--- config.mk ---
export PLATFORM = ihp-sg13g2
export DESIGN_NAME = junction_sequencer
export DESIGN_NICKNAME = d
export VERILOG_FILES = /design/src/rtl/jseq_pkg.sv /design/src/rtl/shaft_pulse_counter.sv /design/src/rtl/junction_sequencer.sv
export SDC_FILE = /design/constraint.sdc
export NUM_CORES = 1
export LEC_CHECK = 0
export ABC_AREA = 1
export BUFFER_PORTS_ARGS = -buffer_cell sg13g2_buf_4
export CORE_AREA = 17 17 145 148
export CTS_BUF_LIST = sg13g2_buf_2 sg13g2_buf_4 sg13g2_buf_8
export DETAILED_ROUTE_END_ITERATION = 7
export DIE_AREA = 0 0 162 165
export HOLD_SLACK_MARGIN = 0.06
export SYNTH_ARGS = -nofsm -noshare
export SYNTH_HDL_FRONTEND = slang
export SYNTH_SLANG_ARGS = --single-unit
--- constraint.sdc ---
create_clock -name clk -period 4.8 [get_ports clk]
set_input_delay 0.24 -clock clk [delete_from_list [all_inputs] [get_ports clk]]
set_output_delay 0.24 -clock clk [all_outputs]
set_load 0.05 [all_outputs]
--- src/rtl/jseq_pkg.sv ---
// Shared types and constants for the junction sequencer: state encoding,
// tone-detector direction codes, H-bridge patterns and pending-turn kinds.
package jseq_pkg;

    typedef enum logic [2:0] {
        IDLE     = 3'd0,
        WAIT_CMD = 3'd1,
        HOLD     = 3'd2,
        CREEP    = 3'd3,
        TURN     = 3'd4,
        BRAKE    = 3'd5,
        PAUSE    = 3'd6,
        FAULT    = 3'd7
    } state_t;

    typedef enum logic [1:0] {
        NONE = 2'd0,
        L90  = 2'd1,
        R90  = 2'd2,
        R180 = 2'd3
    } pending_t;

    localparam logic [2:0] TD_STRAIGHT = 3'b000;
    localparam logic [2:0] TD_LEFT     = 3'b001;
    localparam logic [2:0] TD_RIGHT    = 3'b010;
    localparam logic [2:0] TD_BACK     = 3'b011;
    localparam logic [2:0] TD_STOP     = 3'b100;

    // Bridge patterns as {In1,In2,In3,In4}
    localparam logic [3:0] FWD    = 4'b0110;
    localparam logic [3:0] SPIN_L = 4'b1010;
    localparam logic [3:0] SPIN_R = 4'b0101;
    localparam logic [3:0] OFF    = 4'b0000;

    typedef struct packed {
        logic     ok;
        state_t   nxt;
        pending_t pend;
    } cmd_t;

    // Map a direction code to the state it starts and the turn it leaves pending.
    // Codes above STOP are reported as not ok so callers ignore them.
    function automatic cmd_t decode_cmd(input logic [2:0] dir);
        cmd_t c;
        c = '{ok: 1'b1, nxt: HOLD, pend: NONE};
        case (dir)
            TD_STOP:     c.nxt = HOLD;
            TD_STRAIGHT: c.nxt = CREEP;
            TD_LEFT:     begin c.nxt = CREEP; c.pend = L90;  end
            TD_RIGHT:    begin c.nxt = CREEP; c.pend = R90;  end
            TD_BACK:     begin c.nxt = TURN;  c.pend = R180; end
            default:     c.ok = 1'b0;
        endcase
        return c;
    endfunction

endpackage

--- src/rtl/shaft_pulse_counter.sv ---
// One wheel's encoder front end: two-flop synchroniser, rising-edge strobe,
// saturating edge counter with clear/enable, and a compare against target.
module shaft_pulse_counter #(
    parameter int CNT_W = 8
) (
    input  logic             clk,
    input  logic             rst_n,
    input  logic             pulse_in,
    input  logic             clear,
    input  logic             count_en,
    input  logic [CNT_W-1:0] target,
    output logic [CNT_W-1:0] count,
    output logic             at_target,
    output logic             edge_stb
);

    logic [1:0]       sync_q, sync_d;
    logic             prev_q, prev_d;
    logic [CNT_W-1:0] count_q, count_d;

    assign edge_stb  = sync_q[1] & ~prev_q;
    assign count     = count_q;
    assign at_target = (count_q >= target);

    // Next values: shift the synchroniser, then count edges unless frozen or saturated.
    always_comb begin
        sync_d  = {sync_q[0], pulse_in};
        prev_d  = sync_q[1];
        count_d = count_q;
        if (clear) begin
            count_d = '0;
        end else if (edge_stb && count_en && (count_q != '1)) begin
            count_d = count_q + 1'b1;
        end
    end

    // Register synchroniser, edge history and count.
    always_ff @(posedge clk or negedge rst_n) begin
        if (!rst_n) begin
            sync_q  <= '0;
            prev_q  <= 1'b0;
            count_q <= '0;
        end else begin
            sync_q  <= sync_d;
            prev_q  <= prev_d;
            count_q <= count_d;
        end
    end

endmodule

--- src/rtl/junction_sequencer.sv ---
// Junction sequencer: owns the H-bridge from a junction until the commanded
// creep/spin maneuver finishes, counting encoder edges per wheel.
// Optional build macro JSEQ_SLOWDOWN_EN switches a wheel to pwm_veer when it
// is within SLOW_PULSES edges of its target.
module junction_sequencer
    import jseq_pkg::*;
#(
    parameter int PULSES_CREEP   = 20,
    parameter int PULSES_90      = 40,
    parameter int PULSES_180     = 80,
    parameter int BRAKE_CYCLES   = 2_500_000,
    parameter int TIMEOUT_CYCLES = 100_000_000,
    parameter int SLOW_PULSES    = 6,
    parameter int CNT_W          = 8
) (
    input  logic       clk,
    input  logic       rst_n,
    input  logic       jct_detect,
    input  logic       td_valid,
    input  logic [2:0] td_dir,
    input  logic       colDetect,
    input  logic       shaftPulseL,
    input  logic       shaftPulseR,
    input  logic       pwm_hard,
    input  logic       pwm_full,
    input  logic       pwm_veer,
    output logic       own,
    output logic       hbEnA,
    output logic       hbEnB,
    output logic [3:0] hbIn,
    output logic       busy,
    output logic       done,
    output logic       err,
    output logic [2:0] state_dbg
);

    localparam int TMR_MAX = (TIMEOUT_CYCLES > BRAKE_CYCLES) ? TIMEOUT_CYCLES : BRAKE_CYCLES;
    localparam int TMR_W   = $clog2(TMR_MAX + 1);
    localparam logic [TMR_W-1:0] TMO_LAST   = TMR_W'(TIMEOUT_CYCLES - 1);
    localparam logic [TMR_W-1:0] BRAKE_LAST = TMR_W'(BRAKE_CYCLES - 1);
    localparam logic [CNT_W-1:0] TGT_CREEP  = CNT_W'(PULSES_CREEP);
    localparam logic [CNT_W-1:0] TGT_90     = CNT_W'(PULSES_90);
    localparam logic [CNT_W-1:0] TGT_180    = CNT_W'(PULSES_180);

    state_t           state_q, state_d, ret_q, ret_d, eff_state;
    pending_t         pending_q, pending_d;
    logic [TMR_W-1:0] timer_q, timer_d;
    logic             jct_q, jct_d, jct_rise;
    logic             own_q, own_d, en_a_q, en_a_d, en_b_q, en_b_d;
    logic             done_q, done_d, err_q, err_d;
    logic [3:0]       hb_in_q, hb_in_d;
    logic             run, base, entry_clear, cnt_en;
    logic             at_l, at_r, edge_l, edge_r, slow_l, slow_r;
    logic [CNT_W-1:0] cnt_l, cnt_r, tgt;
    cmd_t             cmd;

    assign cmd      = decode_cmd(td_dir);
    assign jct_d    = jct_detect;
    assign jct_rise = jct_detect & ~jct_q;

    // Moves into or out of PAUSE keep counts and timer; every other state change restarts them.
    assign entry_clear = (state_d != state_q) && (state_d != PAUSE) && (state_q != PAUSE);
    assign cnt_en      = (state_q != PAUSE) && (state_d != PAUSE);
    assign eff_state   = (state_q == PAUSE) ? ret_q : state_q;
    assign tgt         = (eff_state == CREEP) ? TGT_CREEP : ((pending_q == R180) ? TGT_180 : TGT_90);

    shaft_pulse_counter #(.CNT_W(CNT_W)) u_cnt_l (
        .clk(clk), .rst_n(rst_n), .pulse_in(shaftPulseL), .clear(entry_clear),
        .count_en(cnt_en), .target(tgt), .count(cnt_l), .at_target(at_l), .edge_stb(edge_l)
    );

    shaft_pulse_counter #(.CNT_W(CNT_W)) u_cnt_r (
        .clk(clk), .rst_n(rst_n), .pulse_in(shaftPulseR), .clear(entry_clear),
        .count_en(cnt_en), .target(tgt), .count(cnt_r), .at_target(at_r), .edge_stb(edge_r)
    );

`ifdef JSEQ_SLOWDOWN_EN
    logic [CNT_W-1:0] rem_l, rem_r;
    assign rem_l  = tgt - cnt_l;
    assign rem_r  = tgt - cnt_r;
    assign slow_l = !at_l && (rem_l <= CNT_W'(SLOW_PULSES));
    assign slow_r = !at_r && (rem_r <= CNT_W'(SLOW_PULSES));
`else
    logic [2*CNT_W:0] unused_cnt;
    assign unused_cnt = {cnt_l, cnt_r, SLOW_PULSES[0]};
    assign slow_l     = 1'b0;
    assign slow_r     = 1'b0;
`endif

    // Next state: command decode, target completion, collision pause and timeouts.
    always_comb begin
        state_d   = state_q;
        ret_d     = ret_q;
        pending_d = pending_q;
        case (state_q)
            IDLE: if (jct_rise) state_d = WAIT_CMD;
            WAIT_CMD: begin
                if (td_valid && cmd.ok) begin
                    state_d   = cmd.nxt;
                    pending_d = cmd.pend;
                end else if (timer_q >= TMO_LAST) begin
                    state_d = FAULT;
                end
            end
            HOLD: begin
                if (td_valid && cmd.ok && (td_dir != TD_STOP)) begin
                    state_d   = cmd.nxt;
                    pending_d = cmd.pend;
                end
            end
            CREEP: begin
                if (!colDetect) begin
                    state_d = PAUSE;
                    ret_d   = CREEP;
                end else if (at_l && at_r) begin
                    state_d = (pending_q == NONE) ? BRAKE : TURN;
                end else if (timer_q >= TMO_LAST) begin
                    state_d = FAULT;
                end
            end
            TURN: begin
                if (!colDetect) begin
                    state_d = PAUSE;
                    ret_d   = TURN;
                end else if (at_l && at_r) begin
                    state_d = BRAKE;
                end else if (timer_q >= TMO_LAST) begin
                    state_d = FAULT;
                end
            end
            BRAKE: if (timer_q >= BRAKE_LAST) state_d = IDLE;
            PAUSE: if (colDetect) state_d = ret_q;
            FAULT: if (td_valid && (td_dir == TD_STOP)) state_d = IDLE;
            default: state_d = IDLE;
        endcase
        if (state_d == IDLE) pending_d = NONE;
    end

    // Shared timer: command wait, stall watchdog (cleared by any edge) and brake hold.
    always_comb begin
        timer_d = timer_q;
        if (entry_clear) begin
            timer_d = '0;
        end else if ((state_q == PAUSE) || (state_d == PAUSE)) begin
            timer_d = timer_q;
        end else begin
            case (state_q)
                WAIT_CMD, BRAKE: timer_d = timer_q + 1'b1;
                CREEP, TURN:     timer_d = (edge_l || edge_r) ? '0 : timer_q + 1'b1;
                default:         timer_d = '0;
            endcase
        end
    end

    // Output values for the state being entered; enables stay low on the entry cycle.
    always_comb begin
        run    = (state_d == state_q) && ((state_q == CREEP) || (state_q == TURN));
        base   = (state_q == CREEP) ? pwm_full : pwm_hard;
        en_a_d = run && !at_l && (slow_l ? pwm_veer : base);
        en_b_d = run && !at_r && (slow_r ? pwm_veer : base);
        case (state_d)
            CREEP:   hb_in_d = FWD;
            TURN:    hb_in_d = (pending_d == L90) ? SPIN_L : SPIN_R;
            PAUSE:   hb_in_d = hb_in_q;
            default: hb_in_d = OFF;
        endcase
        own_d  = (state_d != IDLE);
        done_d = (state_q == BRAKE) && (state_d == IDLE);
        err_d  = (state_d == FAULT);
    end

    // All sequencer state and registered outputs. The junction history resets high
    // so a level already present when reset releases is not taken as a new junction.
    always_ff @(posedge clk or negedge rst_n) begin
        if (!rst_n) begin
            state_q   <= IDLE;
            ret_q     <= IDLE;
            pending_q <= NONE;
            timer_q   <= '0;
            jct_q     <= 1'b1;
            own_q     <= 1'b0;
            en_a_q    <= 1'b0;
            en_b_q    <= 1'b0;
            hb_in_q   <= OFF;
            done_q    <= 1'b0;
            err_q     <= 1'b0;
        end else begin
            state_q   <= state_d;
            ret_q     <= ret_d;
            pending_q <= pending_d;
            timer_q   <= timer_d;
            jct_q     <= jct_d;
            own_q     <= own_d;
            en_a_q    <= en_a_d;
            en_b_q    <= en_b_d;
            hb_in_q   <= hb_in_d;
            done_q    <= done_d;
            err_q     <= err_d;
        end
    end

    // busy and own mean the same thing: any state other than IDLE.
    assign own       = own_q;
    assign busy      = own_q;
    assign hbEnA     = en_a_q;
    assign hbEnB     = en_b_q;
    assign hbIn      = hb_in_q;
    assign done      = done_q;
    assign err       = err_q;
    assign state_dbg = state_q;

endmodule

==> impl_results.html, run 1 <==
<table>
<tr><th>Metric</th><th>Value</th></tr>
<tr><th colspan="2">Outcome</th></tr>
<tr><td>Run status</td><td>complete, but fails checks</td></tr>
<tr><td>Violations in the final reports</td><td>max-fanout violations</td></tr>
<tr><th colspan="2">Detailed routing</th></tr>
<tr><td>Via-per-instance ratio</td><td>~5.6</td></tr>
<tr><td>Number of DRC violations after detailed routing</td><td>0</td></tr>
<tr><td>Wirelength, routed</td><td>around 12 mm</td></tr>
<tr><td>Routed via count</td><td>3283</td></tr>
<tr><td>DRT Pass-1 Iters</td><td>4</td></tr>
<tr><td>Routed len/inst</td><td>around 20 um</td></tr>
<tr><td>Number of antenna-violating nets in the routed design</td><td>0</td></tr>
<tr><td>First-iteration detailed-routing DRC count</td><td>179</td></tr>
<tr><th colspan="2">Layout</th></tr>
<tr><td>Number of diodes</td><td>0</td></tr>
<tr><td>Share of post-route cells with drive strength above 1</td><td>0.155</td></tr>
<tr><td>Cell area after layout</td><td>between 8000 and 9000 um2</td></tr>
<tr><td>Most common cell after layout, fill and taps aside</td><td>sg13g2_nand2_1</td></tr>
<tr><td>Synth-to-Final Area Change</td><td>10.8%</td></tr>
<tr><td>Most frequent cells in the layout</td><td>sg13g2_nand2_1, sg13g2_inv_1, sg13g2_dfrbpq_1</td></tr>
<tr><td>Final Net Count</td><td>583</td></tr>
<tr><th colspan="2">Timing</th></tr>
<tr><td>Max Clk Rate</td><td>0.376 GHz</td></tr>
<tr><td>Unrepaired setup endpoints after global routing</td><td>no</td></tr>
<tr><td>Least-Margin Pin Slew</td><td>about 0.42 ns</td></tr>
<tr><td>Post-route fraction of the period consumed by the critical path</td><td>0.555</td></tr>
<tr><td>Sum of negative setup slack</td><td>0 ns</td></tr>
<tr><td>Pins over their fanout limit</td><td>1</td></tr>
<tr><td>Final setup fails</td><td>0</td></tr>
<tr><td>Clock period minus final worst setup slack</td><td>2.66 ns</td></tr>
<tr><td>Final Skew</td><td>slightly above 0.006 ns</td></tr>
<tr><td>Count of endpoints failing hold in the final timing report</td><td>0</td></tr>
<tr><td>Final slew viol count</td><td>0</td></tr>
<tr><td>Rel. slew slack</td><td>0.831</td></tr>
<tr><th colspan="2">Floorplan</th></tr>
<tr><td>Initial Utilization</td><td>0.440</td></tr>
<tr><td>Core region area</td><td>between 15000 and 20000 um2</td></tr>
<tr><td>I/O pin total</td><td>26</td></tr>
<tr><td>Die outline height</td><td>between 150 and 200 um</td></tr>
<tr><td>Site Rows</td><td>34</td></tr>
<tr><td>Chip width</td><td>approximately 160 um</td></tr>
<tr><td>Die footprint</td><td>between 20000 and 30000 um2</td></tr>
<tr><td>Number of well taps</td><td>0</td></tr>
<tr><th colspan="2">Setup path</th></tr>
<tr><td>CP Max Fanout</td><td>8</td></tr>
<tr><td>Data arrival time of the critical path</td><td>~2.9 ns</td></tr>
<tr><td>Buffering stage count on the worst path with inverters included</td><td>4</td></tr>
<tr><td>Data required time of the worst path</td><td>between 5 and 6 ns</td></tr>
<tr><td>Type of the worst setup path</td><td>flip-flop to flip-flop</td></tr>
<tr><td>Max stage delay cell, worst path</td><td>sg13g2_nand4_1</td></tr>
<tr><td>Kind of cell with the highest combined delay on the critical path</td><td>simple AND/OR/NAND/NOR gates</td></tr>
<tr><td>Endpoint kind of the worst setup timing path</td><td>flip-flop</td></tr>
<tr><td>Highest cell delay on the worst timing path</td><td>0.36 ns</td></tr>
<tr><td>CP most frequent cell</td><td>sg13g2_nand2_1</td></tr>
<tr><td>Startpoint types</td><td>flip-flop</td></tr>
<tr><td>CP cell instances</td><td>buf_1 -&gt; inv_4 -&gt; nor2_1 -&gt; nand3_1 -&gt; nand2_1 -&gt; nand2_2 -&gt; nand2_2 -&gt; a21oi_1 -&gt; nand2_1 -&gt; nand2_1 -&gt; nand2_2 -&gt; nand2_2 -&gt; nand2_1 -&gt; nand2_1 -&gt; nand4_1 -&gt; a21oi_2 -&gt; buf_1 -&gt; buf_1 -&gt; nand2_1 -&gt; xor2_1 -&gt; nor2_1</td></tr>
<tr><th colspan="2">Clocking</th></tr>
<tr><td>CTS Buf Count</td><td>17</td></tr>
<tr><td>Post-CTS setup buffer count</td><td>0</td></tr>
<tr><td>CTS Root Buffer Type</td><td>sg13g2_buf_4</td></tr>
<tr><td>Clock edge transition at the registers on the reported setup and hold paths</td><td>0.04 ns</td></tr>
<tr><td>Maximum count of clock buffers along a single path</td><td>2</td></tr>
<tr><td>Clock Latency Late Sink</td><td>roughly 0.33 ns</td></tr>
<tr><td>Max H-tree Level</td><td>4</td></tr>
<tr><td>Clock tree from TritonCTS</td><td>done</td></tr>
<tr><td>Number of clock sinks seen by CTS</td><td>66</td></tr>
<tr><th colspan="2">Placement</th></tr>
<tr><td>Post-DP HPWL</td><td>8.83 mm</td></tr>
<tr><td>Cell Area, Placed</td><td>7480 um2</td></tr>
<tr><td>Routability-driven placement congestion ratio</td><td>0.469</td></tr>
<tr><td>Number of I/O port buffers</td><td>24</td></tr>
<tr><th colspan="2">Synth</th></tr>
<tr><td>Post-Syn Area</td><td>~7200 um2</td></tr>
<tr><td>Mean instance size in the synthesized netlist</td><td>14.0 um2</td></tr>
<tr><td>Total of flip-flops plus latches after synthesis</td><td>66</td></tr>
<tr><td>Post-synthesis cell count</td><td>517</td></tr>
<tr><td>Number of unique standard cell types used by synthesis</td><td>31</td></tr>
<tr><td>Synth warn</td><td>1</td></tr>
<tr><td>Post-synthesis sequential area ratio</td><td>0.448</td></tr>
<tr><td>Post-synthesis net count</td><td>530</td></tr>
<tr><td>Most used flip-flop cell after synthesis</td><td>sg13g2_dfrbpq_1</td></tr>
<tr><th colspan="2">GRT</th></tr>
<tr><td>Via count of the first global-routing pass</td><td>between 3000 and 4000</td></tr>
<tr><td>Global route overflow</td><td>0</td></tr>
<tr><td>First-pass GRT wire length</td><td>19.8 mm</td></tr>
<tr><td>Total global routing track utilization</td><td>0.0643</td></tr>
<tr><td>Antenna violations before repair</td><td>0</td></tr>
<tr><td>Pin count of the biggest net entering global routing</td><td>17</td></tr>
<tr><th colspan="2">Power</th></tr>
<tr><td>Static leakage</td><td>~560 nW</td></tr>
<tr><td>Worst-case vdd ir drop</td><td>about 4.3 mV</td></tr>
<tr><td>Total power density per cell area</td><td>245 nW/um2</td></tr>
<tr><th colspan="2">Flow run</th></tr>
<tr><td>Count of max-cap constraint violations</td><td>0</td></tr>
<tr><th colspan="2">Min path</th></tr>
<tr><td>HP Class</td><td>primary input to async pin</td></tr>
</table>
==> path summary, 6_finish.rpt <==
kind                            slack, ns               from  cells past startpoint           endpoint
worst max-delay path                 2.14       state_dbg[1]                     21        timer_q[12]
min in group clk                     0.14          colDetect                      3           ret_q[1]
worst max register to register       2.14       state_dbg[1]                     21        timer_q[12]
max in group asynchronous            3.99              rst_n                      4         timer_q[9]
worst min-delay path                 0.12              rst_n                      1              jct_q
worst min register to register       0.19  u_cnt_r.sync_q[0]                      0  u_cnt_r.sync_q[1]
==> logic make-up after synthesis <==
group	share of synthesized area
and+or+nand+nor	0.368
xor gates and xnor gates	0.0442
buffers and inverters	0.0829
AOI/OAI and AO/OA	0.0573
DFF	0.448
==> layout make-up <==
type | count | area (um2)
clock buffer | 17 | 392
clock inverter | 14 | 76.2
fill | 980 | 8410
inverter | 55 | 318
multi-input combinational | 376 | 3390
sequential | 66 | 3230
timing repair buffer | 54 | 593
==> repair_timing <==
item                                   4_1_cts  5_1_grt
resized for setup                            0        0
endpoints found under the hold margin        3        0
hold buffers                                 3        0
setup endpoints to repair                    0        0
==> metrics by stage <==
step | cells | setup WS [ns] | hold WS, ns | util | total power, W
2_1_floorplan | 517 | 2.92 | 0.184 | - | 0.00144
3_3_place_gp | 548 | 2.13 | 0.184 | 0.456 | 0.00153
3_5_place_dp | 548 | 2.13 | 0.186 | 0.456 | 0.00154
4_1_cts | 582 | 2.12 | 0.110 | 0.488 | 0.00198
5_1_grt | 582 | 1.77 | 0.0924 | 0.488 | 0.00209
6_report | 582 | 2.14 | 0.119 | 0.488 | 0.00196
==> registers in the layout, indices dropped and copies added, names as in the netlist <==
signal / cells
done: 1
hbEnB: 1
jct_q: 1
ret_q: 2
timer_q: 27
hbIn: 4
hbEnA: 1
err: 1
u_cnt_r.sync_q: 2
u_cnt_l.count: 8
u_cnt_r.prev_q: 1
u_cnt_l.sync_q: 2
busy: 1
state_dbg: 3
u_cnt_r.count: 8
pending_q: 2
u_cnt_l.prev_q: 1
==> routing by layer <==
metal,track usage,vias up,routed length (um)
Metal4,0,0,261
Metal1,-,1815,-
Metal5,0,-,0
Metal3,0.102,54,5080
Metal2,0.163,1414,6230
==> power by group <==
part | switching (W) | internal (W)
clock network | 0.000168 | 0.000260
registers | 0.0000301 | 0.000827
logic | 0.000467 | 0.000205
total | 0.000665 | 0.00129
==> synthesized netlist by cell type (6+ instances only) <==
cell type / n / area share
sg13g2_nand2_1: 126 / 0.13
sg13g2_dfrbpq_1: 66 / 0.45
sg13g2_inv_1: 53 / 0.040
sg13g2_nor2_1: 52 / 0.052
sg13g2_nand3_1: 31 / 0.039
sg13g2_nand2_2: 30 / 0.045
sg13g2_a21oi_1: 28 / 0.035
sg13g2_nand4_1: 21 / 0.032
sg13g2_nor3_1: 15 / 0.019
sg13g2_xnor2_1: 14 / 0.028
sg13g2_o21ai_1: 11 / 0.014
sg13g2_nor2_2: 10 / 0.015
sg13g2_xor2_1: 8 / 0.016
sg13g2_buf_8: 6 / 0.020
sg13g2_nand2b_1: 6 / 0.0075
(Power assumes the default switching activity.)
==> inputs of run 2 (changes only) <==
Settings changed: ABC_AREA 1 to 0, CORE_AREA 17 17 145 148 to 17 17 147 150, DIE_AREA 0 0 162 165 to 0 0 164 167.
Clock period 4.8 ns to 2.2 ns, I/O delays scaled along.
==> impl_results.html, run 2 <==
<table>
<tr><th>Metric</th><th>Value</th></tr>
<tr><th colspan="2">Setup path</th></tr>
<tr><td>Highest cell delay on the worst timing path</td><td>0.20 ns (-0.16 ns)</td></tr>
<tr><td>CP cell instances</td><td>and2_2 -&gt; a221oi_1 -&gt; buf_2 -&gt; o21ai_1 -&gt; nand4_1 -&gt; buf_2 -&gt; a221oi_1 -&gt; buf_2 -&gt; or2_1 -&gt; mux2_1 -&gt; nand3b_1 -&gt; buf_8 -&gt; buf_1 -&gt; nor4_2 -&gt; a21o_1</td></tr>
<tr><td>CP most frequent cell</td><td>sg13g2_buf_2</td></tr>
<tr><td>CP Max Fanout</td><td>8 (unchanged)</td></tr>
<tr><td>Max stage delay cell, worst path</td><td>sg13g2_dfrbpq_2</td></tr>
<tr><td>Endpoint kind of the worst setup timing path</td><td>flip-flop</td></tr>
<tr><td>Startpoint types</td><td>flip-flop</td></tr>
<tr><td>Data required time of the worst path</td><td>2.42 ns (-2.59 ns)</td></tr>
<tr><td>Type of the worst setup path</td><td>flip-flop to flip-flop</td></tr>
<tr><td>Data arrival time of the critical path</td><td>2.30 ns (-0.57 ns)</td></tr>
<tr><td>Logic depth of the worst register-to-register path</td><td>15 (-29%)</td></tr>
<tr><th colspan="2">Clocking</th></tr>
<tr><td>Clock tree from TritonCTS</td><td>done</td></tr>
<tr><td>Clock edge transition at the registers on the reported setup and hold paths</td><td>0.03 ns (about the same)</td></tr>
<tr><td>Maximum count of clock buffers along a single path</td><td>2 (unchanged)</td></tr>
<tr><td>CTS Root Buffer Type</td><td>sg13g2_buf_4</td></tr>
<tr><td>CTS Buf Count</td><td>17 (unchanged)</td></tr>
<tr><td>Clock Latency Late Sink</td><td>0.34 ns (about the same)</td></tr>
<tr><td>Number of clock sinks seen by CTS</td><td>66 (unchanged)</td></tr>
<tr><td>Max H-tree Level</td><td>4 (unchanged)</td></tr>
<tr><th colspan="2">Floorplan</th></tr>
<tr><td>Initial Utilization</td><td>0.443 (+0.00263)</td></tr>
<tr><td>Site Rows</td><td>34 (unchanged)</td></tr>
<tr><td>Chip width</td><td>164 um (+1.2%)</td></tr>
<tr><td>Die footprint</td><td>27400 um2 (+2.5%)</td></tr>
<tr><td>Core region area</td><td>16700 um2 (+1.5%)</td></tr>
<tr><td>I/O pin total</td><td>26 (unchanged)</td></tr>
<tr><td>Number of well taps</td><td>0 (unchanged)</td></tr>
<tr><td>Die outline height</td><td>167 um (+1.2%)</td></tr>
<tr><th colspan="2">GRT</th></tr>
<tr><td>Global route overflow</td><td>0 (unchanged)</td></tr>
<tr><td>Pin count of the biggest net entering global routing</td><td>17 (unchanged)</td></tr>
<tr><td>First-pass GRT wire length</td><td>22.7 mm (+15%)</td></tr>
<tr><td>Via count of the first global-routing pass</td><td>3762 (+10%)</td></tr>
<tr><td>Total global routing track utilization</td><td>0.0712 (+0.00686)</td></tr>
<tr><td>Antenna violations before repair</td><td>0 (unchanged)</td></tr>
<tr><th colspan="2">Synth</th></tr>
<tr><td>Post-synthesis sequential area ratio</td><td>0.439 (-0.00924)</td></tr>
<tr><td>Synthesized-area fraction occupied by and/or/nand/nor cells</td><td>0.272 (-0.0962)</td></tr>
<tr><td>Combinational family with the most area after synthesis</td><td>simple AND/OR/NAND/NOR gates</td></tr>
<tr><td>Synth warn</td><td>1 (unchanged)</td></tr>
<tr><td>Mean instance size in the synthesized netlist</td><td>14.9 um2 (+6.4%)</td></tr>
<tr><td>Total of flip-flops plus latches after synthesis</td><td>66 (unchanged)</td></tr>
<tr><td>Area fraction of the dominant cell type after synthesis</td><td>0.439 (-0.00924)</td></tr>
<tr><td>Post-synthesis cell count</td><td>496 (-4.1%)</td></tr>
<tr><td>XOR/XNOR share of the synthesized area</td><td>0.00984 (-0.0344)</td></tr>
<tr><td>Most common cell in the synthesized netlist</td><td>sg13g2_dfrbpq_1</td></tr>
<tr><td>Multiplexer share of the synthesized area</td><td>0.00492 (+0.00492)</td></tr>
<tr><td>Most used flip-flop cell after synthesis</td><td>sg13g2_dfrbpq_1</td></tr>
<tr><td>Post-synthesis net count</td><td>509 (-4.0%)</td></tr>
<tr><td>Post-Syn Area</td><td>7370 um2 (+2.1%)</td></tr>
<tr><td>Cell type with the largest total area after synthesis</td><td>sg13g2_dfrbpq_1</td></tr>
<tr><td>Top area cells in the synthesized netlist</td><td>sg13g2_dfrbpq_1, sg13g2_o21ai_1, sg13g2_a21oi_1</td></tr>
<tr><td>Compound-cell area share of the yosys netlist</td><td>0.200 (+0.143)</td></tr>
<tr><td>Number of unique standard cell types used by synthesis</td><td>34 (+9.7%)</td></tr>
<tr><td>List of most frequent post-synthesis cells</td><td>sg13g2_dfrbpq_1, sg13g2_o21ai_1, sg13g2_a21oi_1</td></tr>
<tr><th colspan="2">Timing</th></tr>
<tr><td>Max Clk Rate</td><td>0.482 GHz (+28%)</td></tr>
<tr><td>Count of endpoints failing hold in the final timing report</td><td>0 (unchanged)</td></tr>
<tr><td>Post-route fraction of the period consumed by the critical path</td><td>0.944 (+0.389)</td></tr>
<tr><td>Clock period minus final worst setup slack</td><td>2.08 ns (-0.586 ns)</td></tr>
<tr><td>Least-Margin Pin Slew</td><td>0.264 ns (-0.160 ns)</td></tr>
<tr><td>Pins over their fanout limit</td><td>1 (unchanged)</td></tr>
<tr><td>Final Skew</td><td>0.00624 ns (+0.000205 ns)</td></tr>
<tr><td>Final setup fails</td><td>0 (unchanged)</td></tr>
<tr><td>Final Hold Slack</td><td>0.194 ns (+0.0759 ns)</td></tr>
<tr><td>Final slew viol count</td><td>0 (unchanged)</td></tr>
<tr><td>Final WS setup</td><td>0.124 ns (-2.01 ns)</td></tr>
<tr><td>Unrepaired setup endpoints after global routing</td><td>yes</td></tr>
<tr><td>Rel. slew slack</td><td>0.895 (+0.0638)</td></tr>
<tr><th colspan="2">Detailed routing</th></tr>
<tr><td>Wirelength, routed</td><td>14.2 mm (+23%)</td></tr>
<tr><td>Detail Route Metal4 WL</td><td>582 um (+120%)</td></tr>
<tr><td>DRT Pass-1 Iters</td><td>4 (unchanged)</td></tr>
<tr><td>Metal3 wirelength from detailed routing</td><td>6.19 mm (+22%)</td></tr>
<tr><td>Routed len/inst</td><td>23.1 um (+16%)</td></tr>
<tr><td>First-iteration detailed-routing DRC count</td><td>343 (+92%)</td></tr>
<tr><td>Via-per-instance ratio</td><td>6.31 (+12%)</td></tr>
<tr><td>Number of antenna-violating nets in the routed design</td><td>0 (unchanged)</td></tr>
<tr><td>Metal2 routed wirelength after detailed routing</td><td>7.46 mm (+20%)</td></tr>
<tr><td>Number of DRC violations after detailed routing</td><td>0 (unchanged)</td></tr>
<tr><td>Routed via count</td><td>3883 (+18%)</td></tr>
<tr><th colspan="2">Placement</th></tr>
<tr><td>Routability-driven placement congestion ratio</td><td>0.488 (+4.2%)</td></tr>
<tr><td>Post-DP HPWL</td><td>10.6 mm (+21%)</td></tr>
<tr><td>Worst setup slack before clock tree synthesis</td><td>0.0107 ns (-2.12 ns)</td></tr>
<tr><td>Number of I/O port buffers</td><td>24 (unchanged)</td></tr>
<tr><td>Cell Area, Placed</td><td>7960 um2 (+6.4%)</td></tr>
<tr><th colspan="2">Outcome</th></tr>
<tr><td>Run status</td><td>complete, but fails checks</td></tr>
<tr><td>Violations in the final reports</td><td>max-fanout violations</td></tr>
<tr><th colspan="2">Layout</th></tr>
<tr><td>Largest reg by FF count</td><td>timer_q</td></tr>
<tr><td>Largest register FFs</td><td>27 (unchanged)</td></tr>
<tr><td>Most frequent cells in the layout</td><td>sg13g2_o21ai_1, sg13g2_dfrbpq_1, sg13g2_buf_1</td></tr>
<tr><td>Cell area after layout</td><td>8780 um2 (+9.8%)</td></tr>
<tr><td>Synth-to-Final Area Change</td><td>19.1%</td></tr>
<tr><td>Number of diodes</td><td>0 (unchanged)</td></tr>
<tr><td>Share of post-route cells with drive strength above 1</td><td>0.146 (-0.00830)</td></tr>
<tr><td>Final Net Count</td><td>616 (+5.7%)</td></tr>
<tr><th colspan="2">Min path</th></tr>
<tr><td>HP Class</td><td>flip-flop to flip-flop</td></tr>
<tr><td>Number of instances on the worst hold path</td><td>0</td></tr>
<tr><th colspan="2">Power</th></tr>
<tr><td>Total power density per cell area</td><td>546 nW/um2 (+120%)</td></tr>
<tr><td>Worst-case vdd ir drop</td><td>7.61 mV (+76%)</td></tr>
<tr><td>Static leakage</td><td>537 nW (-4.7%)</td></tr>
<tr><th colspan="2">Flow run</th></tr>
<tr><td>Count of max-cap constraint violations</td><td>0 (unchanged)</td></tr>
</table>
run 2: changes by cell type in the layout (fill, tap and decap cells not counted), moves of 12 or more:
cell            before  now
sg13g2_and2_1        3   15
sg13g2_o21ai_1      11   62
sg13g2_nand3_1      31   13
sg13g2_inv_1        67   41
sg13g2_nor2_1       52   24
sg13g2_nand2_2      30    1
sg13g2_buf_2         0   20
sg13g2_buf_1        27   60
sg13g2_nand2_1     126   39
sg13g2_a21oi_1      28   51
sg13g2_a21o_1        1   20
run 2: repair_timing:
item	4_1_cts	5_1_grt
hold buffers	9	0
setup buffers	1	15
hold endpoints to repair	11	0
endpoints found under the setup margin	1	45
pin swaps	1	21
resized for setup	0	23
run 2: cells by family (layout without fill, tap and decap cells):
group | after synthesis | after routing
AND/OR/NAND/NOR | 212 | 212
AO/OA/AOI/OAI | 149 | 149
flip-flops | 66 | 66
buffers and inverters | 62 | 181
XOR/XNOR | 5 | 5
multiplexers | 2 | 2
run 2: where the power goes:
group          switching (W)  total, W  internal, W
clock               0.000361  0.000928     0.000567
sequential         0.0000621   0.00185      0.00179
combinational        0.00114   0.00201     0.000872
run 2: area by class of cell:
cell class / count / area (um2)
Clock buffer: 17 / 392
Clock inverter: 14 / 76.2
Sequential cell: 66 / 3240
Timing Repair Buffer: 122 / 1290
Inverter: 28 / 154
Fill cell: 967 / 7870
Multi-Input combinational cell: 368 / 3630
run 2: final timing paths:
check,startpoint,end,slack [ns]
max in group asynchronous,rst_n,u_cnt_l.count[5],1.23
min in group asynchronous,rst_n,timer_q[21],0.33
min reg2reg,u_cnt_l.sync_q[0],u_cnt_l.sync_q[1],0.19
max,state_dbg[2],timer_q[24],0.12
max reg2reg,state_dbg[2],timer_q[24],0.12
min,u_cnt_l.sync_q[0],u_cnt_l.sync_q[1],0.19
run 2: worst max-delay path, delay by kind of cell (launching register included):
family | cells | cell delay, ns
AO/OA/AOI/OAI | 4 | 0.41
buffers and inverters | 5 | 0.56
flip-flops | 1 | 0.20
multiplexers | 1 | 0.14
AND/OR/NAND/NOR | 5 | 0.64
run 2: layer usage:
metal,up-vias,track usage,share of wire
Metal5,-,0,0.00014
Metal4,2,0.00194,0.041
Metal3,97,0.112,0.43
Metal2,1742,0.177,0.52
Metal1,2042,-,-
run 2: through the flow:
stage | std cells | setup TNS (ns) | util | total power [W]
global placement | 559 | 0 | 0.478 | 0.00365
global route | 615 | -0.170 | 0.527 | 0.00507
finish | 615 | 0 | 0.527 | 0.00479
floorplan | 496 | 0 | - | 0.00307
CTS | 600 | 0 | 0.515 | 0.00464
detailed placement | 559 | 0 | 0.478 | 0.00368
